Note: the PDK is modified. The flow below ran on IHP SG13G2 with a modified .lib file, in which the cells' delays, pin capacitances and power were randomly rescaled. The results are therefore not those of the original IHP SG13G2. The other PDK files (.lef, .gds, wire RC) are unchanged.

===== config.mk =====
export PLATFORM = ihp-sg13g2
export DESIGN_NAME = stepper_phase_sequencer_flat
export DESIGN_NICKNAME = d
export VERILOG_FILES = /design/src/rtl/stepper_pkg.sv /design/src/rtl/stepper_phase_sequencer_if.sv /design/src/rtl/stepper_rate_div.sv /design/src/rtl/stepper_phase_sequencer.sv /design/src/flat_wrapper.sv
export SDC_FILE = /design/constraint.sdc
export NUM_CORES = 1
export LEC_CHECK = 0
export CORE_MARGIN = 24
export CORE_UTILIZATION = 62
export CTS_CLUSTER_DIAMETER = 150
export DETAILED_ROUTE_END_ITERATION = 12
export DONT_BUFFER_PORTS = 1
export LIB_FILES = /design/modified/sg13g2_stdcell_typ_1p20V_25C.lib
export PLACE_DENSITY = 0.81
export REMOVE_ABC_BUFFERS = 1
export SLEW_MARGIN = 25
export SYNTH_ARGS = -nofsm -noshare
export SYNTH_HDL_FRONTEND = slang
export SYNTH_SLANG_ARGS = --single-unit
export TNS_END_PERCENT = 100

===== constraint.sdc =====
create_clock -name clk_clk -period 1.81 [get_ports clk_clk]
set_clock_uncertainty 0.2 [all_clocks]
set_input_delay 0.181 -clock clk_clk [delete_from_list [all_inputs] [get_ports clk_clk]]
set_output_delay 0.181 -clock clk_clk [all_outputs]
set_load 0.02 [all_outputs]

===== src/rtl/stepper_pkg.sv =====
// Shared types and constants for the stepper phase sequencer: FSM states,
// coil phase table, motor command bit positions and the speed-to-period helper.
package stepper_pkg;

  typedef enum logic [1:0] {
    IDLE = 2'd0,
    RUN  = 2'd1,
    HOLD = 2'd2
  } state_e;

  localparam int unsigned DIV_W = 24;

  localparam int unsigned CMD_RUN_BIT = 0;
  localparam int unsigned CMD_DIR_BIT = 1;
  localparam int unsigned CMD_SPD_LSB = 2;
  localparam int unsigned CMD_SPD_MSB = 3;

  // Half-step coil sequence, index 0 in the low slot; odd entries are the two-coil full steps.
  localparam logic [7:0][3:0] PHASE_TABLE = {
    4'b1001, 4'b1000, 4'b1100, 4'b0100,
    4'b0110, 4'b0010, 4'b0011, 4'b0001
  };

  function automatic logic [DIV_W-1:0] step_period(input logic [DIV_W-1:0] base,
                                                   input logic [1:0]       speed);
    return base << (2'd3 - speed);
  endfunction

endpackage


===== src/rtl/stepper_phase_sequencer_if.sv =====
// Bundle between the motor PIO export and the stepper sequencer.
interface stepper_phase_sequencer_if;
  import stepper_pkg::*;

  // motor_cmd is a level sampled every clock; step_pulse is a one-cycle strobe
  // with no back-pressure, so there is no valid/ready pair on this bundle.
  logic [3:0]  motor_cmd;
  logic [3:0]  coil_out;
  logic        step_pulse;
  logic [15:0] position;
  logic        busy;
  state_e      dbg_state;

  modport master (
    output motor_cmd,
    input  coil_out, step_pulse, position, busy, dbg_state
  );

  modport slave (
    input  motor_cmd,
    output coil_out, step_pulse, position, busy, dbg_state
  );

endinterface


===== src/rtl/stepper_rate_div.sv =====
// Programmable step-rate divider: counts 0..period-1 and flags the last count.
module stepper_rate_div
  import stepper_pkg::*;
(
  input  logic             clk_i,
  input  logic             rst_ni,
  input  logic [DIV_W-1:0] period_i,
  input  logic             clear_i,
  output logic             tick_o
);

  logic [DIV_W-1:0] cnt_q, cnt_d;

  assign tick_o = (cnt_q == (period_i - DIV_W'(1)));

  always_comb begin
    cnt_d = cnt_q + DIV_W'(1);
    if (clear_i || tick_o) begin
      cnt_d = '0;
    end
  end

  always_ff @(posedge clk_i or negedge rst_ni) begin
    if (!rst_ni) begin
      cnt_q <= '0;
    end else begin
      cnt_q <= cnt_d;
    end
  end

endmodule


===== src/rtl/stepper_phase_sequencer.sv =====
// Turns the PIO motor command word into timed unipolar coil patterns with a
// signed position count and a timed hold before the coils are released.
module stepper_phase_sequencer
  import stepper_pkg::*;
#(
  parameter int unsigned BASE_DIV   = 50000,
  parameter int unsigned HOLD_TICKS = 200,
  parameter int unsigned FULL_STEP  = 0
) (
  input  logic                      clk_clk,
  input  logic                      reset_reset_n,
  stepper_phase_sequencer_if.slave  pio
);

  localparam int unsigned HOLD_W    = (HOLD_TICKS > 2) ? $clog2(HOLD_TICKS) : 1;
  localparam int unsigned HOLD_LASTV = (HOLD_TICKS == 0) ? 0 : HOLD_TICKS - 1;
  localparam logic [HOLD_W-1:0] HOLD_LAST = HOLD_W'(HOLD_LASTV);
  localparam logic [2:0] PH_INC = (FULL_STEP != 0) ? 3'd2 : 3'd1;

  state_e             state_q, state_d;
  logic [2:0]         phase_q, phase_d;
  logic [15:0]        pos_q, pos_d;
  logic               dir_q, dir_d;
  logic [1:0]         speed_q, speed_d;
  logic [HOLD_W-1:0]  hold_q, hold_d;
  logic [3:0]         coil_q, coil_d;
  logic               step_q, step_d;
  logic               busy_q, busy_d;

  logic               div_clear;
  logic               tick;
  logic               cmd_run;
  logic               cmd_dir;
  logic [1:0]         cmd_speed;

  assign cmd_run   = pio.motor_cmd[CMD_RUN_BIT];
  assign cmd_dir   = pio.motor_cmd[CMD_DIR_BIT];
  assign cmd_speed = pio.motor_cmd[CMD_SPD_MSB:CMD_SPD_LSB];

  stepper_rate_div u_rate_div (
    .clk_i    (clk_clk),
    .rst_ni   (reset_reset_n),
    .period_i (step_period(DIV_W'(BASE_DIV), speed_q)),
    .clear_i  (div_clear),
    .tick_o   (tick)
  );

  always_comb begin
    state_d   = state_q;
    phase_d   = phase_q;
    pos_d     = pos_q;
    dir_d     = dir_q;
    speed_d   = speed_q;
    hold_d    = hold_q;
    step_d    = 1'b0;
    div_clear = 1'b0;

    case (state_q)
      IDLE: begin
        div_clear = 1'b1;
        if (cmd_run) begin
          state_d = RUN;
          dir_d   = cmd_dir;
          speed_d = cmd_speed;
          hold_d  = '0;
          // Full-step mode only ever sits on odd (two-coil) entries.
          if (FULL_STEP != 0) begin
            phase_d[0] = 1'b1;
          end
        end
      end
      RUN: begin
        if (!cmd_run) begin
          // Dropping run wins over a coincident tick: no step is taken.
          state_d   = HOLD;
          div_clear = 1'b1;
          hold_d    = '0;
        end else if (tick) begin
          step_d  = 1'b1;
          phase_d = dir_q ? (phase_q + PH_INC) : (phase_q - PH_INC);
          pos_d   = dir_q ? (pos_q + 16'd1) : (pos_q - 16'd1);
          dir_d   = cmd_dir;
          speed_d = cmd_speed;
        end
      end
      HOLD: begin
        if (cmd_run) begin
          state_d   = RUN;
          div_clear = 1'b1;
          hold_d    = '0;
          dir_d     = cmd_dir;
          speed_d   = cmd_speed;
        end else if (HOLD_TICKS == 0) begin
          state_d   = IDLE;
          div_clear = 1'b1;
        end else if (tick) begin
          if (hold_q == HOLD_LAST) begin
            state_d   = IDLE;
            div_clear = 1'b1;
          end else begin
            hold_d = hold_q + HOLD_W'(1);
          end
        end
      end
      default: begin
        state_d   = IDLE;
        div_clear = 1'b1;
      end
    endcase

    coil_d = (state_d == IDLE) ? 4'b0000 : PHASE_TABLE[phase_d];
    busy_d = (state_d != IDLE);
  end

  always_ff @(posedge clk_clk or negedge reset_reset_n) begin
    if (!reset_reset_n) begin
      state_q <= IDLE;
      phase_q <= '0;
      pos_q   <= '0;
      dir_q   <= 1'b0;
      speed_q <= '0;
      hold_q  <= '0;
      coil_q  <= '0;
      step_q  <= 1'b0;
      busy_q  <= 1'b0;
    end else begin
      state_q <= state_d;
      phase_q <= phase_d;
      pos_q   <= pos_d;
      dir_q   <= dir_d;
      speed_q <= speed_d;
      hold_q  <= hold_d;
      coil_q  <= coil_d;
      step_q  <= step_d;
      busy_q  <= busy_d;
    end
  end

  assign pio.coil_out   = coil_q;
  assign pio.step_pulse = step_q;
  assign pio.position   = pos_q;
  assign pio.busy       = busy_q;
  assign pio.dbg_state  = state_q;

endmodule


===== src/flat_wrapper.sv =====
// flat-port wrapper written by rule: the top's interface ports become plain ports
module stepper_phase_sequencer_flat import stepper_pkg::*;
#(
  parameter int unsigned BASE_DIV   = 50000,
  parameter int unsigned HOLD_TICKS = 200,
  parameter int unsigned FULL_STEP  = 0
)
  (clk_clk, reset_reset_n, pio_motor_cmd, pio_coil_out, pio_step_pulse, pio_position, pio_busy, pio_dbg_state);
  stepper_phase_sequencer_if pio_i ();
  input  logic clk_clk;
  input  logic reset_reset_n;
  input wire logic [$bits(pio_i.motor_cmd)-1:0] pio_motor_cmd;
  output wire logic [$bits(pio_i.coil_out)-1:0] pio_coil_out;
  output wire logic [$bits(pio_i.step_pulse)-1:0] pio_step_pulse;
  output wire logic [$bits(pio_i.position)-1:0] pio_position;
  output wire logic [$bits(pio_i.busy)-1:0] pio_busy;
  output wire logic [$bits(pio_i.dbg_state)-1:0] pio_dbg_state;
  assign pio_i.motor_cmd = pio_motor_cmd;
  assign pio_coil_out = pio_i.coil_out;
  assign pio_step_pulse = pio_i.step_pulse;
  assign pio_position = pio_i.position;
  assign pio_busy = pio_i.busy;
  assign pio_dbg_state = pio_i.dbg_state;
  stepper_phase_sequencer #(.BASE_DIV(BASE_DIV), .HOLD_TICKS(HOLD_TICKS), .FULL_STEP(FULL_STEP)) u_core (.clk_clk(clk_clk), .reset_reset_n(reset_reset_n), .pio(pio_i));
endmodule

===== ihp-sg13g2_excerpts/config.mk =====
# Some lines of ihp-sg13g2/config.mk
# A value set with ?= is a default, which the design's own settings replace.
export DONT_USE_CELLS += \
sg13g2_lgcp_1 \
sg13g2_sighold \
sg13g2_slgcp_1 \
sg13g2_dfrbp_2
export IO_PLACER_V ?= Metal2
export IO_PLACER_H ?= Metal3
export CORE_MARGIN ?= 17.5
export PLACE_DENSITY ?= 0.65
export MIN_ROUTING_LAYER    ?= Metal2
export MAX_ROUTING_LAYER    ?= Metal5

===== ihp-sg13g2_excerpts/tech.lef =====
# Some lines of ihp-sg13g2/lef/sg13g2_tech.lef
LAYER Metal1
  TYPE ROUTING ;
  DIRECTION HORIZONTAL ;
  PITCH 0.42 ;
  WIDTH 0.16 ;
END Metal1
LAYER Metal2
  TYPE ROUTING ;
  DIRECTION VERTICAL ;
  PITCH 0.48 ;
  WIDTH 0.20 ;
END Metal2
LAYER Metal3
  TYPE ROUTING ;
  DIRECTION HORIZONTAL ;
  PITCH 0.42 ;
  WIDTH 0.20 ;
END Metal3
LAYER Metal4
  TYPE ROUTING ;
  DIRECTION VERTICAL ;
  PITCH 0.48 ;
  WIDTH 0.20 ;
END Metal4
LAYER Metal5
  TYPE ROUTING ;
  DIRECTION HORIZONTAL ;
  PITCH 0.42 ;
  WIDTH 0.20 ;
END Metal5
# Some lines of ihp-sg13g2/lef/sg13g2_stdcell.lef
SITE CoreSite
  CLASS CORE ;
  SIZE 0.48 BY 3.78 ;
END CoreSite

===== ihp-sg13g2_excerpts/setRC.tcl =====
# Some lines of ihp-sg13g2/setRC.tcl
# kohm/um and pF/um, for estimates until the routed wires are extracted.
set_layer_rc -layer Metal2 -resistance 2.53519E-03 -capacitance 1.69121E-04
set_layer_rc -layer Metal3 -resistance 1.54329E-03 -capacitance 1.82832E-04
set_layer_rc -layer Metal4 -resistance 6.31424E-04 -capacitance 1.66454E-04
set_layer_rc -layer Metal5 -resistance 6.84051E-04 -capacitance 8.57431E-05
set_wire_rc -signal -resistance 2.07259E-03 -capacitance 1.73072E-04
set_wire_rc -clock -resistance 2.48603E-03 -capacitance 1.44812E-04

===== ihp-sg13g2_excerpts/modified/cells.lib =====
/* Modified .lib (not the original IHP SG13G2 values) */
/* Excerpt of the modified library that the flow read. It holds, for a selection of cell families,
   the type with the most total area after synthesis of run 1. Some cells of the worst setup path
   after synthesis of run 1 are included. Some of that path's arcs have their delay table, with only
   the index points near the path's slews and loads. Of an arc's conditions, only those that set its
   delay on the path are kept. Further tables are examples, with their first few index points only.
   Other cells, attributes and tables are omitted. */
/* /design/modified/sg13g2_stdcell_typ_1p20V_25C.lib (modified) */
library (sg13g2_stdcell_typ_1p20V_25C) {
  delay_model : table_lookup;
  capacitive_load_unit (1,pf);
  leakage_power_unit : "1pW";
  time_unit : "1ns";
  voltage_unit : "1V";
  nom_voltage : 1.2;
  power_lut_template (POWER_7x7ds1) {
    variable_1 : input_transition_time;
    variable_2 : total_output_net_capacitance;
  }
  lu_table_template (TIMING_DELAY_7x7ds1) {
    variable_1 : input_net_transition;
    variable_2 : total_output_net_capacitance;
  }
  power_lut_template (passive_POWER_7x1ds1) {
    variable_1 : input_transition_time;
  }
  cell (sg13g2_a21oi_1) {
    area : 9.072;
    cell_leakage_power : 67.5414;
    pin (Y) {
      direction : "output";
      function : "!((A1*A2)+B1)";
      timing () {
        related_pin : "A1";
        timing_sense : negative_unate;
        timing_type : combinational;
        cell_rise (TIMING_DELAY_7x7ds1) {
          index_1 ("0.0186, 0.0966, 0.174");
          index_2 ("0.001, 0.0234, 0.039");
          values ( \
            "0.0440956, 0.167981, 0.252612", \
            "0.0682889, 0.198492, 0.283522", \
            "0.0815324, 0.224145, 0.310256" \
          );
        }
      }
    }
    pin (A1) {
      direction : "input";
      capacitance : 0.00289336;
    }
    pin (A2) {
      direction : "input";
      capacitance : 0.00292751;
    }
    pin (B1) {
      direction : "input";
      capacitance : 0.00276316;
    }
  }
  cell (sg13g2_and4_1) {
    area : 14.5152;
    cell_leakage_power : 95.7027;
    pin (X) {
      direction : "output";
      function : "(A*B*C*D)";
    }
    pin (A) {
      direction : "input";
      capacitance : 0.00267784;
    }
    pin (B) {
      direction : "input";
      capacitance : 0.00282024;
    }
    pin (C) {
      direction : "input";
      capacitance : 0.00281504;
    }
    pin (D) {
      direction : "input";
      capacitance : 0.00282404;
    }
  }
  cell (sg13g2_and4_2) {
    area : 16.3296;
    pin (X) {
      direction : "output";
      function : "(A*B*C*D)";
      timing () {
        related_pin : "B";
        timing_sense : positive_unate;
        timing_type : combinational;
        cell_rise (TIMING_DELAY_7x7ds1) {
          index_1 ("0.0186, 0.0966");
          index_2 ("0.001, 0.0468");
          values ( \
            "0.172991, 0.28345", \
            "0.20732, 0.317706" \
          );
        }
      }
    }
    pin (A) {
      direction : "input";
      capacitance : 0.00268225;
    }
    pin (B) {
      direction : "input";
      capacitance : 0.00281662;
    }
    pin (C) {
      direction : "input";
      capacitance : 0.00281414;
    }
    pin (D) {
      direction : "input";
      capacitance : 0.00282172;
    }
  }
  cell (sg13g2_buf_1) {
    area : 7.2576;
    cell_leakage_power : 75.0156;
    pin (X) {
      direction : "output";
      function : "A";
    }
    pin (A) {
      direction : "input";
      capacitance : 0.00224076;
    }
  }
  cell (sg13g2_buf_2) {
    area : 9.072;
    pin (X) {
      direction : "output";
      function : "A";
      timing () {
        related_pin : "A";
        timing_sense : positive_unate;
        timing_type : combinational;
        cell_rise (TIMING_DELAY_7x7ds1) {
          index_1 ("0.0186, 0.0966, 0.174");
          index_2 ("0.001, 0.0468");
          values ( \
            "0.0386871, 0.0870794", \
            "0.0645208, 0.113659", \
            "0.0812358, 0.131396" \
          );
        }
      }
    }
    pin (A) {
      direction : "input";
      capacitance : 0.00259307;
    }
  }
  cell (sg13g2_dfrbpq_1) {
    area : 48.9888;
    cell_leakage_power : 306.31;
    pin (Q) {
      direction : "output";
      function : "IQ";
      timing () {
        related_pin : "CLK";
        timing_sense : non_unate;
        timing_type : rising_edge;
        cell_rise (TIMING_DELAY_7x7ds1) {
          index_1 ("0.0186, 0.0966");
          index_2 ("0.001, 0.0234");
          values ( \
            "0.165691, 0.234849", \
            "0.205516, 0.275284" \
          );
        }
      }
    }
    pin (CLK) {
      direction : "input";
      capacitance : 0.00288047;
      internal_power () {
        rise_power (passive_POWER_7x1ds1) {
          index_1 ("0.0186, 0.0966, 0.174");
          values ( \
            "0.010384, 0.0100209, 0.0100457" \
          );
        }
      }
    }
    pin (D) {
      direction : "input";
      capacitance : 0.0014764;
    }
    pin (RESET_B) {
      direction : "input";
      capacitance : 0.00529013;
    }
    ff (IQ,IQN) {
      clear : "RESET_B'";
      clocked_on : "CLK";
      next_state : "D";
    }
  }
  cell (sg13g2_inv_1) {
    area : 5.4432;
    cell_leakage_power : 37.1719;
    pin (Y) {
      direction : "output";
      function : "!(A)";
      timing () {
        related_pin : "A";
        timing_sense : negative_unate;
        timing_type : combinational;
        cell_rise (TIMING_DELAY_7x7ds1) {
          index_1 ("0.0186, 0.0966");
          index_2 ("0.001, 0.0234, 0.039");
          values ( \
            "0.0238551, 0.0984804, 0.148639", \
            "0.0462067, 0.14776, 0.199917" \
          );
        }
      }
    }
    pin (A) {
      direction : "input";
      capacitance : 0.00260938;
    }
  }
  cell (sg13g2_mux2_1) {
    area : 18.144;
    cell_leakage_power : 96.0722;
    pin (X) {
      direction : "output";
      function : "(!S*A0)+(S*A1)";
      timing () {
        related_pin : "A0";
        timing_sense : positive_unate;
        timing_type : combinational;
        cell_rise (TIMING_DELAY_7x7ds1) {
          index_1 ("0.0186, 0.0966");
          index_2 ("0.001, 0.0234, 0.039");
          values ( \
            "0.0528785, 0.100146, 0.129856", \
            "0.0766482, 0.124138, 0.153913" \
          );
        }
      }
    }
    pin (A0) {
      direction : "input";
      capacitance : 0.00222444;
    }
    pin (A1) {
      direction : "input";
      capacitance : 0.00230769;
    }
    pin (S) {
      direction : "input";
      capacitance : 0.00404025;
    }
  }
  cell (sg13g2_nand2_1) {
    area : 7.2576;
    cell_leakage_power : 51.9972;
    pin (Y) {
      direction : "output";
      function : "!(A*B)";
    }
    pin (A) {
      direction : "input";
      capacitance : 0.00251076;
    }
    pin (B) {
      direction : "input";
      capacitance : 0.00259096;
    }
  }
  cell (sg13g2_nand4_1) {
    area : 10.8864;
    pin (Y) {
      direction : "output";
      function : "!(A*B*C*D)";
      timing () {
        related_pin : "C";
        timing_sense : negative_unate;
        timing_type : combinational;
        cell_fall (TIMING_DELAY_7x7ds1) {
          index_1 ("0.0186, 0.0966");
          index_2 ("0.001, 0.0234");
          values ( \
            "0.0586004, 0.190264", \
            "0.0775816, 0.212455" \
          );
        }
      }
    }
    pin (A) {
      direction : "input";
      capacitance : 0.0024978;
    }
    pin (B) {
      direction : "input";
      capacitance : 0.002619;
    }
    pin (C) {
      direction : "input";
      capacitance : 0.00263529;
    }
    pin (D) {
      direction : "input";
      capacitance : 0.00260943;
    }
  }
  cell (sg13g2_nor2_1) {
    area : 7.2576;
    cell_leakage_power : 53.9003;
    pin (Y) {
      direction : "output";
      function : "!(A+B)";
      internal_power () {
        related_pin : "B";
        rise_power (POWER_7x7ds1) {
          index_1 ("0.0186, 0.0966");
          index_2 ("0.001, 0.0234");
          values ( \
            "0.00246908, 0.0029309", \
            "0.00237688, 0.00265092" \
          );
        }
      }
    }
    pin (A) {
      direction : "input";
      capacitance : 0.00249336;
    }
    pin (B) {
      direction : "input";
      capacitance : 0.00239363;
    }
  }
  cell (sg13g2_nor3_2) {
    area : 16.3296;
    pin (Y) {
      direction : "output";
      function : "!(A+B+C)";
      timing () {
        related_pin : "C";
        timing_sense : negative_unate;
        timing_type : combinational;
        cell_rise (TIMING_DELAY_7x7ds1) {
          index_1 ("0.0966, 0.174");
          index_2 ("0.001, 0.0468");
          values ( \
            "0.0848234, 0.345064", \
            "0.102225, 0.382407" \
          );
        }
      }
    }
    pin (A) {
      direction : "input";
      capacitance : 0.00472295;
    }
    pin (B) {
      direction : "input";
      capacitance : 0.00471648;
    }
    pin (C) {
      direction : "input";
      capacitance : 0.00456892;
    }
  }
  cell (sg13g2_o21ai_1) {
    area : 9.072;
    cell_leakage_power : 81.0496;
    pin (Y) {
      direction : "output";
      function : "!((A1+A2)*B1)";
      timing () {
        related_pin : "A1";
        timing_sense : negative_unate;
        timing_type : combinational;
        cell_rise (TIMING_DELAY_7x7ds1) {
          index_1 ("0.0186, 0.0966");
          index_2 ("0.001, 0.0234");
          values ( \
            "0.0775361, 0.259407", \
            "0.110604, 0.296997" \
          );
        }
      }
    }
    pin (A1) {
      direction : "input";
      capacitance : 0.00367499;
    }
    pin (A2) {
      direction : "input";
      capacitance : 0.00364125;
    }
    pin (B1) {
      direction : "input";
      capacitance : 0.0034985;
    }
  }
  cell (sg13g2_or2_1) {
    area : 9.072;
    cell_leakage_power : 81.5754;
    pin (X) {
      direction : "output";
      function : "(A+B)";
      timing () {
        related_pin : "A";
        timing_sense : positive_unate;
        timing_type : combinational;
        cell_rise (TIMING_DELAY_7x7ds1) {
          index_1 ("0.0186, 0.0966, 0.174");
          index_2 ("0.001, 0.0234, 0.039");
          values ( \
            "0.0467844, 0.101543, 0.137592", \
            "0.0776302, 0.132823, 0.168917", \
            "0.0975225, 0.153437, 0.189496" \
          );
        }
      }
    }
    pin (A) {
      direction : "input";
      capacitance : 0.00207375;
    }
    pin (B) {
      direction : "input";
      capacitance : 0.00192958;
    }
  }
  cell (sg13g2_xnor2_1) {
    area : 14.5152;
    cell_leakage_power : 99.3312;
    pin (Y) {
      direction : "output";
      function : "!(A^B)";
      internal_power () {
        related_pin : "B";
        rise_power (POWER_7x7ds1) {
          index_1 ("0.0186, 0.0966");
          index_2 ("0.001, 0.0234");
          values ( \
            "0.0132047, 0.0131499", \
            "0.012645, 0.0129067" \
          );
        }
      }
    }
    pin (A) {
      direction : "input";
      capacitance : 0.00477852;
    }
    pin (B) {
      direction : "input";
      capacitance : 0.00432506;
    }
  }
  cell (sg13g2_xor2_1) {
    area : 14.5152;
    pin (X) {
      direction : "output";
      function : "(A^B)";
      timing () {
        related_pin : "B";
        timing_sense : positive_unate;
        timing_type : combinational;
        when : "!A";
        cell_fall (TIMING_DELAY_7x7ds1) {
          index_1 ("0.0186, 0.0966");
          index_2 ("0.001, 0.0234");
          values ( \
            "0.0793452, 0.139038", \
            "0.109934, 0.171043" \
          );
        }
      }
    }
    pin (A) {
      direction : "input";
      capacitance : 0.00488348;
    }
    pin (B) {
      direction : "input";
      capacitance : 0.00436527;
    }
  }
}

(results with the modified .lib)
=== Word level (Yosys, flattened, before mapping) ===
Memories as Yosys holds them, arrays and structs flattened.
Cells that the tools add are included.

* Flip-flop bits (word level): 62
* Bits in read-only memories: 32
* RAM bits: 0
* Input bits: 6
* Memories kept: 1
* Bits in latches: 0
* Output and inout port bits: 24

{| class="wikitable"
|+ Memories
! name !! words !! width !! rd ports !! clocked after memory_dff !! write ports !! RTL line !! text
|-
| (no name shown) || 8 || 4 || 1 || 0 || 0 || stepper_phase_sequencer.sv:111 || <nowiki>coil_d = (state_d == IDLE) ? 4'b0000 : PHASE_TABLE[phase_d];</nowiki>
|}

* Multiplexer cells: 36
* Magnitude comparators: 1
* Shift-type cells: 1
* Divide/modulo/power cells: 0
* Eq/ne operators: 11
* Multipliers: 0
* Add/subtract/negate cells: 8
* Reductions and logical operators: 10
* Bitwise gates (word level): 0

{| class="wikitable"
|+ Operators with widths
! cell !! number
|-
| $mux 8 || 5
|-
| $add 24x1->24 const B || 1
|-
| $eq 24x24->1 || 1
|-
| $mux 24 || 1
|-
| $pmux 8 s3 || 1
|-
| $shl 16x2->24 const A || 1
|-
| $sub 24x1->24 const B || 1
|-
| $add 16x1->16 const B || 1
|-
| $mux 16 || 1
|-
| $mux 2 || 8
|-
| $sub 16x1->16 const B || 1
|-
| $mux 3 || 4
|-
| $mux 1 || 10
|-
| $add 8x1->8 const B || 1
|-
| $eq 8x8->1 const B || 1
|-
| $mux 4 || 2
|-
| $ne 2x2->1 const B || 4
|-
| $ne 3x3->1 const B || 2
|-
| $pmux 2 s3 || 1
|-
| $reduce_and 5->1 || 1
|-
| $logic_not 2->1 || 2
|-
| $lt 3x4->1 const B || 1
|-
| $pmux 1 s2 || 2
|-
| $pmux 2 s2 || 1
|-
| other kinds (12) || 13
|}

=== Logic depth before layout (Yosys ltp) ===
Gate-level depths: netlist of run 1.

* Word-level depth: 10
* Mapped depth: 9

=== By module ===
Synthesis of run 1 repeated with hierarchy kept, for this count alone.

* Cells, all modules: 429
* Area total of the unflattened synthesis: 6983.4 um^2

{| class="wikitable"
|+ By module, submodules not included
! module !! instances !! area an instance (um^2) !! cells an instance
|-
| stepper_phase_sequencer || 1 || 3606.8 || 210
|-
| stepper_rate_div || 1 || 3376.6 || 219
|}

=== Worst setup path before layout of run 1 ===
No wires, ideal clock.

* Kind: flip-flop to flip-flop
* Start: register u_core.u_rate_div.cnt_q[1]
* End: register u_core.u_rate_div.cnt_q[23]
* Data required time: 1.481 ns
* Slack: 0.169 ns
* Buffers on the path: 1
* Period minus slack after synthesis: 1.641 ns
* Data arrival time: 1.312 ns
* Cell stages (with the launch flop): 9
* Cells stage by stage: dfrbpq_1 -> and4_2 -> nand4_1 -> nor3_2 -> and4_1 -> buf_2 -> nand4_1 -> xor2_1 -> nor2_2

* Cells in the longest elaborated chain, start to end: 6
* Elaborated cells on any way between the ends: 7
* Those cells by class: add/sub (1); eq/ne (1); mux (4); reduce/logical (1)

{| class="wikitable"
|+ RTL lines
! element !! RTL line !! text
|-
| from (decl) || stepper_rate_div.sv:12 || <nowiki>logic [DIV_W-1:0] cnt_q, cnt_d;</nowiki>
|-
| from (signal assigned) || stepper_rate_div.sv:27 || <nowiki>cnt_q <= cnt_d;</nowiki>
|-
| branches (longest 5 deep; another with $add 24x1->24) || n/a ||
|-
| $mux 24 * || stepper_rate_div.sv:18 || <nowiki>if (clear_i || tick_o) begin</nowiki>
|-
| net u_core.u_rate_div.cnt_d[23] || stepper_rate_div.sv:12 ||
|}

Mark *: on every way through the listed nets, which the timed path passes.
A chain may end at the register's enable or synchronous reset.

=== Worst setup path in the final report of run 1 ===
* Start: register u_core.u_rate_div.cnt_q[0]
* End: register u_core.u_rate_div.cnt_q[23]

The elaborated chain is that of the path after synthesis.

=== The excerpt's cells in the synthesized netlist of run 1 ===
{| class="wikitable"
|+ Cells by type
! cell type !! number !! total area (um^2)
|-
| dfrbpq_1 || 62 || 3037.3
|-
| xnor2_1 || 24 || 348.4
|-
| nor2_1 || 46 || 333.8
|-
| nand2_1 || 42 || 304.8
|-
| xor2_1 || 21 || 304.8
|-
| a21oi_1 || 22 || 199.6
|-
| mux2_1 || 11 || 199.6
|-
| nand4_1 || 12 || 130.6
|-
| o21ai_1 || 14 || 127.0
|-
| and4_1 || 6 || 87.1
|-
| buf_1 || 12 || 87.1
|-
| inv_1 || 15 || 81.6
|-
| or2_1 || 6 || 54.4
|-
| buf_2 || 2 || 18.1
|-
| and4_2 || 1 || 16.3
|-
| nor3_2 || 1 || 16.3
|-
| other types (14) || 81 || 812.7
|-
| total || 378 || 6159.8
|}

=== Cell delays on the worst setup path before layout of run 1 ===
No wires, ideal clock.

* Kind: flip-flop to flip-flop
* Clock arrival at the launching flip-flop: 0.0000 ns

{| class="wikitable"
|+ Arcs
! cell type !! arc !! edges !! input transition (ns) !! load (pF) !! cell delay (ns)
|-
| dfrbpq_1 || CLK to Q || rise to rise || 0.0000 || 0.0126 || 0.1920
|-
| and4_2 || B to X || rise to rise || 0.0654 || 0.0150 || 0.2273
|-
| nand4_1 || D to Y || rise to fall || 0.0728 || 0.0111 || 0.1346
|-
| nor3_2 || C to Y || fall to rise || 0.1192 || 0.0234 || 0.2202
|-
| and4_1 || D to X || rise to rise || 0.2307 || 0.0026 || 0.2285
|-
| buf_2 || A to X || rise to rise || 0.0440 || 0.0204 || 0.0677
|-
| nand4_1 || C to Y || rise to fall || 0.0369 || 0.0043 || 0.0825
|-
| xor2_1 || B to X || fall to fall || 0.0675 || 0.0045 || 0.1079
|-
| nor2_2 || B to Y || fall to rise || 0.0540 || 0.0015 || 0.0512
|}

* Data arrival time: 1.3119 ns
* Data required time: 1.4810 ns
* Slack: 0.1692 ns

(results with the modified .lib)
==> out/qor.yml, run 1 <==
worst_hold_path:
  holdPathEnd: "u_core.speed_q[0]"
  hold_class: "primary input to register"
  whs_path_depth: 3
  min_from: "pio_motor_cmd[0]"
cts:
  cts_made_buffers: 17
  h-tree-depth: 4
  cts_tree: "done"
  clk_latency_ns: 0.21
  cts_root_buf: "buf_4"
  path_clk_slew_ns: 0.02
  clockBufferDepth: 2
  cts_sinks: 62
yosys:
  post-synth-top-count-cell: "dfrbpq_1"
  synth_top_area_share_pct: 49.3
  yosys_warnings: 1
  ys_seq_area_share_pct: 49.3
  synth_ff_type: "dfrbpq_1"
  avgSynthCellArea_um2: 16.3
  yosys-top-cells-count: "dfrbpq_1, nor2_1, nand2_1"
  syn_area_um2: 6160
  netlist_top_cells_area: "dfrbpq_1, xnor2_1, nor2_1, nand2_1, xor2_1"
  synth_top_area_cell: "dfrbpq_1"
  synth-seq-cells: 62
  netlist_instances: 378
  ys_types: 30
cells_and_area:
  nets: 432
  fillers: 413
  areaGrowthSynthToFinish_pct: 10.9
  final_util_pct: 72.8
  drive_gt1_share_pct: 5.87
  n_antenna_cell: 0
sta:
  final-setup-viol-count: 0
  rsz0062_at_grt: "false"
  finalCritPeriodShare_pct: 92.4
  fin_ws_ns: 0.138
  min_period_ns: 1.67
  worstMarginPinSlew_ns: 0.223
  setup-tns-final_ns: 0
  clock.fmax_mhz: 598
  hold_viol: 0
  whs_ns: 0.0411
  slew_headroom_pct: 91.1
  timing.final.max_slew_violations: 0
  drv_fanout: 1
setup_path:
  path_cells: "and4_2 > nand4_1 > nor3_2 > and4_2 > nand4_1 > xor2_1 > nor2_2"
  reg2regPathDepth: 7
  critical_path_buf_inv_count: 0
  reg2reg_slack_ns: 0.14
  crit_family: "simple AND/OR/NAND/NOR gates"
  crit_type: "register to register"
  r2r-start: "u_core.u_rate_div.cnt_q[0]"
  cpMaxStageDelayCell: "and4_2"
  rr_endpoint: "u_core.u_rate_div.cnt_q[23]"
  critPathCaptureType: "register"
  cp-start-kind: "register"
  critPathRequiredTime_ns: 1.69
  cp_slowest_stage_delay_ns: 0.30
  arrival_ns: 1.56
  worstPathMaxFanout: 7
global_route:
  grt_max_degree: 63
  grtUsageTotal_pct: 6.63
  grt_overflow: 0
  grt_pass1_wl_um: 16600
  grt_pass1_vias: 2754
  antenna_found_initial: 0
floorplanning:
  die_height_um: 148
  rows: 25
  coreArea_um2: 9390
  die-width_um: 148
  start_util_pct: 65.6
  io_pins: 30
  taps: 0
  dieArea_um2: 21800
detailed_routing:
  remaining_drc_errors: 0
  vias: 2759
  wl_um: 10400
  drt_iter0_markers: 230
  first_pass_iters: 4
  avgViaCountPerCell: 6.48
  final_antenna_net_count: 0
  post_drt_wl_per_cell_um: 24.4
place:
  dpl_worst_slack_ns: 0.116
  io_buffers: 0
  place_congestion: 0.505
  hpwl_um: 7360
power:
  vdd_drop_max_v: 0.00464
  power_density_nw_per_um2: 462
  leakage_uw: 0.122
flow_run:
  maxCapViolations: 0
outcome:
  status: "complete, but fails checks"
  violations: "fanout limit"
==> metrics by stage <==
step	power [µW]	area [µm²]	instances
6_report	3160	6830	426
5_1_grt	3260	6830	426
4_1_cts	3170	6740	416
3_5_place_dp	1940	6260	392
3_3_place_gp	1940	6260	392
2_1_floorplan	1900	6050	364
==> state kept, by name, summed over array words and instances, names as in the netlist <==
| name | count |
|---|---|
| u_core.u_rate_div.cnt_q | 24 |
| u_core.pio.position | 16 |
| u_core.hold_q | 8 |
| u_core.pio.coil_out | 4 |
| u_core.phase_q | 3 |
| u_core.pio.dbg_state | 2 |
| u_core.speed_q | 2 |
| u_core.dir_q | 1 |
| u_core.pio.busy | 1 |
| u_core.pio.step_pulse | 1 |
==> final cells by class <==
type,count,area [µm²],share of cell area (%)
flip-flops and latches,62,3040,44.5
multi-input cells,287,2950,43.2
clock buffers,17,392,5.74
repair buffers,43,359,5.26
inverters,15,81.6,1.19
clock inverters,2,10.9,0.159
==> how the worst max path moves through the flow <==
| stage | cells past startpoint | slack, ns | to | start |
|---|---|---|---|---|
| floorplan | 7 | 0.13 | u_core.u_rate_div.cnt_q[23] | u_core.u_rate_div.cnt_q[1] |
| global placement | 8 | 0.16 | u_core.pio.position[3] | u_core.speed_q[1] |
| detailed placement | 8 | 0.12 | u_core.pio.position[8] | u_core.speed_q[1] |
| CTS | 7 | 0.11 | u_core.pio.position[15] | u_core.pio.position[1] |
| global route | 7 | 0.007 | u_core.pio.coil_out[0] | u_core.u_rate_div.cnt_q[4] |
| finish | 7 | 0.14 | u_core.u_rate_div.cnt_q[23] | u_core.u_rate_div.cnt_q[0] |
==> power breakdown <==
part	internal (µW)	switching, µW
logic	83.1	93.8
clock network	826	365
registers	1770	20.2
==> cell families after synthesis <==
| logic type | after synthesis | share of synthesized area, % |
|---|---|---|
| buf+inv | 29 | 3.03 |
| simple gates | 188 | 27.1 |
| xor+xnor | 45 | 10.6 |
| compound gates | 43 | 6.74 |
| flops | 62 | 49.3 |
| mux | 11 | 3.24 |
==> layer usage <==
| metal | up-vias | wire, µm | global-route usage, % |
|---|---|---|---|
| Metal1 | 1431 | - | - |
| Metal4 | 3 | 544 | 0.443 |
| Metal3 | 104 | 4570 | 9.90 |
| Metal2 | 1221 | 5240 | 17.1 |
| Metal5 | - | 21 | 0 |
==> placed cells by master, fill, tap and decap left out, drive strengths merged <==
cell type / n
nor2b: 11
nand3b: 3
and2: 9
nor3: 7
nor2: 47
dlygate4sd3: 5
nand4: 12
or4: 1
nand3: 24
inv: 17
dfrbpq: 62
nor4: 7
buf: 55
a21o: 1
or3: 2
a22oi: 3
xnor2: 24
xor2: 21
mux2: 11
nand2b: 6
nand2: 42
and3: 4
and4: 7
a221oi: 3
a21oi: 22
or2: 6
o21ai: 14
==> tightest hold or removal path: stages <==
cell and delay [ns]:
nand2_1 0.05, nand2_1 0.09, mux2_1 0.09
==> repair_timing <==
action / 4_1_cts / 5_1_grt
hold buffers: 5 / 0
setup endpoints to repair: 0 / 4
endpoints found under the hold margin: 75 / 0
resized for setup: 0 / 4
setup buffers: 0 / 0
No activity file was read; power rests on OpenSTA's default activity.
==> run 2, diff against run 1 <==
==> constraint.sdc (replaced) <==
create_clock -name clk_clk -period 1.81 [get_ports clk_clk]
set_clock_uncertainty 0.2 [all_clocks]
set_input_delay 0.2715 -clock clk_clk [delete_from_list [all_inputs] [get_ports clk_clk]]
set_output_delay 0.2715 -clock clk_clk [all_outputs]
set_load 0.02 [all_outputs]
(results with the modified .lib)
==> out/qor.yml, run 2 (synthesized netlist as in run 1, its figures left out) <==
cells_and_area:
  stdcell_count: 423  # -0.70%
  largest_reg_flops: 24  # unchanged
  fillers: 413  # unchanged
  nets: 429  # -0.69%
  drive_gt1_share_pct: 5.91  # +0.042 points
  regMostFlops: "u_core.u_rate_div.cnt_q"
  final_common_cell: "dfrbpq_1"
  areaGrowthSynthToFinish_pct: 11.0  # about the same
  multi_input_area_um2: 2950  # unchanged
  layout_common_cells: "dfrbpq_1, nor2_1, nand2_1"
  seqCellArea_um2: 3040  # unchanged
  n_antenna_cell: 0  # unchanged
sta:
  fin_ws_ns: 0.141  # +0.00274 ns
  clock.fmax_mhz: 599  # +0.16%
  slew_headroom_pct: 90.8  # -0.29 points
  min_period_ns: 1.67  # -0.00274 ns
  setup-tns-final_ns: 0  # unchanged
  drv_fanout: 1  # unchanged
  finalCritPeriodShare_pct: 92.2  # -0.15 points
  worstMarginPinSlew_ns: 0.230  # +0.00739 ns
  hold_viol: 35  # +35
  rsz0062_at_grt: "false"
  timing.final.max_slew_violations: 0  # unchanged
  final-setup-viol-count: 0  # unchanged
  whs_ns: -0.0228  # -0.0639 ns
cts:
  cts_sinks: 62  # unchanged
  path_clk_slew_ns: 0.02  # about the same
  h-tree-depth: 4  # unchanged
  cts_root_buf: "buf_4"
  clockBufferDepth: 2  # unchanged
  cts_made_buffers: 17  # unchanged
  cts_tree: "done"
  clk_latency_ns: 0.22  # about the same
floorplanning:
  dieArea_um2: 21800  # unchanged
  coreArea_um2: 9390  # unchanged
  die-width_um: 148  # unchanged
  start_util_pct: 65.6  # unchanged
  taps: 0  # unchanged
  rows: 25  # unchanged
  io_pins: 30  # unchanged
  die_height_um: 148  # unchanged
global_route:
  grt_pass1_wl_um: 16700  # +0.74%
  antenna_found_initial: 0  # unchanged
  grtUsageTotal_pct: 6.69  # +0.060 points
  grt_overflow: 0  # unchanged
  grt_pass1_vias: 2770  # +0.58%
  grt_max_degree: 43  # -32%
outcome:
  violations: "hold timing, fanout limit"
  status: "complete, but fails checks"
power:
  leakage_uw: 0.122  # about the same
  vdd_drop_max_v: 0.00462  # -0.34%
  power_density_nw_per_um2: 461  # -0.28%
detailed_routing:
  first_pass_iters: 5  # +1
  avgViaCountPerCell: 6.54  # +1.0%
  wl_um: 10300  # -0.26%
  post_drt_wl_per_cell_um: 24.5  # +0.45%
  remaining_drc_errors: 0  # unchanged
  final_antenna_net_count: 0  # unchanged
  drt_iter0_markers: 299  # +30%
  vias: 2768  # +0.33%
setup_path:
  crit_type: "register to register"
  worstPathMaxFanout: 7  # unchanged
  reg2reg_slack_ns: 0.14  # about the same
  critPathCaptureType: "register"
  reg2regPathDepth: 7  # unchanged
  arrival_ns: 1.55  # about the same
  rr_endpoint: "u_core.u_rate_div.cnt_q[23]"
  cp-start-kind: "register"
  critPathRequiredTime_ns: 1.70  # about the same
  r2r-start: "u_core.u_rate_div.cnt_q[1]"
place:
  place_congestion: 0.505  # unchanged
  dp_cells: 392  # unchanged
  hpwl_um: 7360  # unchanged
  io_buffers: 0  # unchanged
  dpl_worst_slack_ns: 0.116  # unchanged
flow_run:
  maxCapViolations: 0  # unchanged
worst_hold_path:
  hold_class: "primary input to async pin"
run 2: stage by stage:
step / area, µm² / utilization (%) / power (µW) / hold WS, ns
6_report: 6840 / 72.8 / 3150 / -0.0228
5_1_grt: 6840 / 72.8 / 3250 / 0.00109
4_1_cts: 6740 / 71.8 / 3160 / 0.00622
3_5_place_dp: 6260 / 66.7 / 1940 / 0.121
3_3_place_gp: 6260 / 66.7 / 1940 / 0.0991
2_1_floorplan: 6050 / - / 1900 / 0.0851
run 2: worst max-delay path by stage:
stage                          startpoint                           to  depth (start not counted)
4_1_cts            u_core.pio.position[1]      u_core.pio.position[15]                          7
2_1_floorplan  u_core.u_rate_div.cnt_q[1]  u_core.u_rate_div.cnt_q[23]                          7
6_report       u_core.u_rate_div.cnt_q[1]  u_core.u_rate_div.cnt_q[23]                          7
3_3_place_gp            u_core.speed_q[1]       u_core.pio.position[3]                          8
5_1_grt        u_core.u_rate_div.cnt_q[4]       u_core.pio.coil_out[0]                          7
3_5_place_dp            u_core.speed_q[1]       u_core.pio.position[8]                          8
run 2: worst max-delay path, cell delays in order (launching register included):
cell	delay [ns]
dfrbpq_1	0.21
and4_2	0.25
nand4_1	0.16
nor3_2	0.14
and4_2	0.30
nand4_1	0.11
xor2_1	0.12
nor2_2	0.06
run 2: final cells by class:
cell class	count	share of cell area, %
clock buffer	17	5.73
clock inverter	2	0.159
inverter	15	1.19
multi-input combinational	287	43.1
sequential	62	44.4
timing repair buffer	40	5.33
run 2: timing repair:
item	4_1_cts	5_1_grt
resized for setup	0	4
hold endpoints to repair	30	1
hold buffers	5	3
setup buffers	0	0
endpoints found under the setup margin	0	4
run 2: metal layers:
layer / GRT usage [%] / routed length, µm / vias to the layer above
Metal3: 10.1 / 4480 / 129
Metal1: - / - / 1428
Metal4: 0.485 / 511 / 6
Metal2: 17.1 / 5300 / 1205
Metal5: 0 / 52 / -
run 2: power breakdown:
group	switching, µW	internal, µW	total (µW)
Sequential	20.4	1770	1790
Clock	366	826	1190
Combinational	82.9	85.0	168
Total	470	2680	3150
==> run 3, diff against run 2 <==
--- a/config.mk
+++ b/config.mk
@@ -6,13 +6,14 @@
 export NUM_CORES = 1
 export LEC_CHECK = 0
 export CORE_MARGIN = 24
-export CORE_UTILIZATION = 62
+export CORE_UTILIZATION = 56
 export CTS_CLUSTER_DIAMETER = 150
 export DETAILED_ROUTE_END_ITERATION = 12
 export DONT_BUFFER_PORTS = 1
 export LIB_FILES = /design/modified/sg13g2_stdcell_typ_1p20V_25C.lib
-export PLACE_DENSITY = 0.81
+export PLACE_DENSITY = 0.77
 export REMOVE_ABC_BUFFERS = 1
+export SETUP_SLACK_MARGIN = 0.15
 export SLEW_MARGIN = 25
 export SYNTH_ARGS = -nofsm -noshare
 export SYNTH_HDL_FRONTEND = slang
==> constraint.sdc (replaced) <==
create_clock -name clk_clk -period 1.5 [get_ports clk_clk]
set_clock_uncertainty 0.2 [all_clocks]
set_input_delay 0.225 -clock clk_clk [delete_from_list [all_inputs] [get_ports clk_clk]]
set_output_delay 0.225 -clock clk_clk [all_outputs]
set_load 0.02 [all_outputs]
(results with the modified .lib)
==> out/qor.yml, run 3 (synthesized netlist as in run 1, its figures left out) <==
outcome:
  status: "complete, but fails checks"
  violations: "fanout limit, setup timing"
floorplanning:
  coreArea_um2: 10700  # +14%
  die_height_um: 153  # +3.5%
  die-width_um: 153  # +3.5%
  taps: 0  # unchanged
  dieArea_um2: 23400  # +7.2%
  rows: 27  # +8.0%
  start_util_pct: 57.7  # -7.9 points
  io_pins: 30  # unchanged
setup_path:
  arrival_ns: 1.52  # -0.03 ns
  crit_family: "buffers and inverters"
  cp-start-kind: "register"
  rr_endpoint: "u_core.pio.dbg_state[1]"
  cpMaxStageDelayCell: "and4_2"
  reg2regPathDepth: 14  # +7
  critical_path_buf_inv_count: 8  # +8
  critPathRequiredTime_ns: 1.39  # -0.31 ns
  path_cells: "and4_2 > nand3_1 > buf_1 > a21oi_2 > nand4_1 > buf_2 > o21ai_1 > buf_2 > buf_1 > buf_1 > buf_1 > buf_1 > buf_1 > a21oi_1"
  critPathCaptureType: "register"
  cp_slowest_stage_delay_ns: 0.23  # -0.07 ns
  reg2reg_slack_ns: -0.13  # -0.27 ns
  crit_top_cell: "buf_1"
  crit_type: "register to register"
  r2r-start: "u_core.u_rate_div.cnt_q[3]"
  worstPathMaxFanout: 3  # -4
detailed_routing:
  vias: 3130  # +13%
  wl_um: 12300  # +19%
  avgViaCountPerCell: 6.20  # -5.3%
  first_pass_iters: 4  # -1
  drt_iter0_markers: 241  # -19%
  remaining_drc_errors: 0  # unchanged
  post_drt_wl_per_cell_um: 24.3  # -0.70%
  final_antenna_net_count: 0  # unchanged
sta:
  slew_headroom_pct: 87.2  # -3.7 points
  setup-tns-final_ns: -0.487  # -0.487 ns
  hold_viol: 0  # -100%
  fin_ws_ns: -0.129  # -0.270 ns
  clock.fmax_mhz: 614  # +2.5%
  finalCritPeriodShare_pct: 109  # +16 points
  drv_fanout: 3  # +2
  min_period_ns: 1.63  # -0.0400 ns
  whs_ns: 0.0233  # +0.0461 ns
  final-setup-viol-count: 14  # +14
  rsz0062_at_grt: "true"
  worstMarginPinSlew_ns: 0.322  # +0.0916 ns
  timing.final.max_slew_violations: 0  # unchanged
cts:
  h-tree-depth: 4  # unchanged
  path_clk_slew_ns: 0.02  # about the same
  cts_sinks: 62  # unchanged
  cts_made_buffers: 17  # unchanged
  cts_tree: "done"
  clk_latency_ns: 0.22  # about the same
  cts_root_buf: "buf_4"
  clockBufferDepth: 2  # unchanged
cells_and_area:
  final_common_cell: "buf_1"
  layout_common_cells: "buf_1, dfrbpq_1, nor2_1, buf_8"
  n_antenna_cell: 0  # unchanged
  areaGrowthSynthToFinish_pct: 31.6
  largest_reg_flops: 24  # unchanged
  nets: 511  # +19%
  drive_gt1_share_pct: 23.6  # +18 points
  regMostFlops: "u_core.u_rate_div.cnt_q"
flow_run:
  maxCapViolations: 0  # unchanged
global_route:
  grt_overflow: 0  # unchanged
  grt_pass1_wl_um: 18500  # +11%
  grtUsageTotal_pct: 6.82  # +0.13 points
  grt_max_degree: 63  # +47%
  antenna_found_initial: 0  # unchanged
  grt_pass1_vias: 3080  # +11%
place:
  hpwl_um: 7700  # +4.6%
  io_buffers: 0  # unchanged
  place_congestion: 0.496  # -1.7%
  dpl_worst_slack_ns: -0.115  # -0.231 ns
worst_hold_path:
  whs_path_depth: 3
  hold_class: "primary input to register"
  holdPathEnd: "u_core.speed_q[0]"
  min_from: "pio_motor_cmd[0]"
power:
  vdd_drop_max_v: 0.00608  # +32%
  leakage_uw: 0.143  # +18%
  power_density_nw_per_um2: 490  # +6.3%
[run 3: changes by cell type in the layout (fill, tap and decap cells not counted), moves of 8 or more]
cell	before	now
buf_1	31	76
buf_2	1	20
a21oi_1	22	14
nand2_2	0	18
buf_8	16	33
a21oi_2	0	8
nor2_1	46	33
nand2_1	42	24
nor2_2	1	14
[run 3: layer usage]
| metal | vias up | share of wire [%] | GRT usage, % | routed length (µm) |
|---|---|---|---|---|
| Metal5 | - | 0 | 0 | 0 |
| Metal4 | 0 | 6.0 | 0.328 | 733 |
| Metal3 | 126 | 39 | 9.94 | 4780 |
| Metal2 | 1410 | 55 | 18.0 | 6750 |
| Metal1 | 1594 | - | - | - |
[run 3: worst max-delay path by stage]
stage	from	end	depth (start not counted)
after global routing	u_core.u_rate_div.cnt_q[16]	u_core.pio.dbg_state[1]	13
after detailed placement	u_core.u_rate_div.cnt_q[3]	u_core.u_rate_div.cnt_q[20]	9
after floorplan	u_core.u_rate_div.cnt_q[1]	u_core.u_rate_div.cnt_q[23]	7
after global placement	u_core.u_rate_div.cnt_q[3]	u_core.u_rate_div.cnt_q[23]	8
final	u_core.u_rate_div.cnt_q[3]	u_core.pio.dbg_state[1]	14
after CTS	u_core.u_rate_div.cnt_q[3]	u_core.pio.coil_out[2]	10
[run 3: power breakdown]
part	total [µW]	switching, µW	internal, µW
Clock	1460	460	997
Combinational	361	164	197
Sequential	2150	15.5	2140
Total	3970	640	3330
[run 3: cell type report]
class                      count  area, µm²
clock inverter                 2       10.9
sequential                    62       3050
timing repair buffer         122       1400
inverter                      15       88.9
clock buffer                  17        392
multi-input combinational    287       3170
fill                         410       2570
[run 3: repair_timing]
item / in CTS / in global routing
gates resized for setup: 50 / 54
setup endpoints to repair: 57 / 61
pin swaps: 31 / 33
setup buffers: 19 / 17
hold endpoints to repair: 73 / 49
hold buffers: 4 / 2
[run 3: worst reg2reg max path, delay by kind of cell (launching register included)]
kind	cells	stage delay, ns
AO/OA/AOI/OAI	3	0.23
AND/OR/NAND/NOR	3	0.43
flip-flops	1	0.19
buffers and inverters	8	0.47
[run 3: stage by stage]
step / cells / instance area (µm²) / utilization [%] / total power [µW]
2_1_floorplan: 364 / 6050 / - / 2300
3_3_place_gp: 444 / 6700 / 62.8 / 2390
3_5_place_dp: 444 / 6700 / 62.8 / 2390
4_1_cts: 486 / 7590 / 71.0 / 3880
5_1_grt: 505 / 8100 / 75.9 / 4090
6_report: 505 / 8100 / 75.9 / 3970
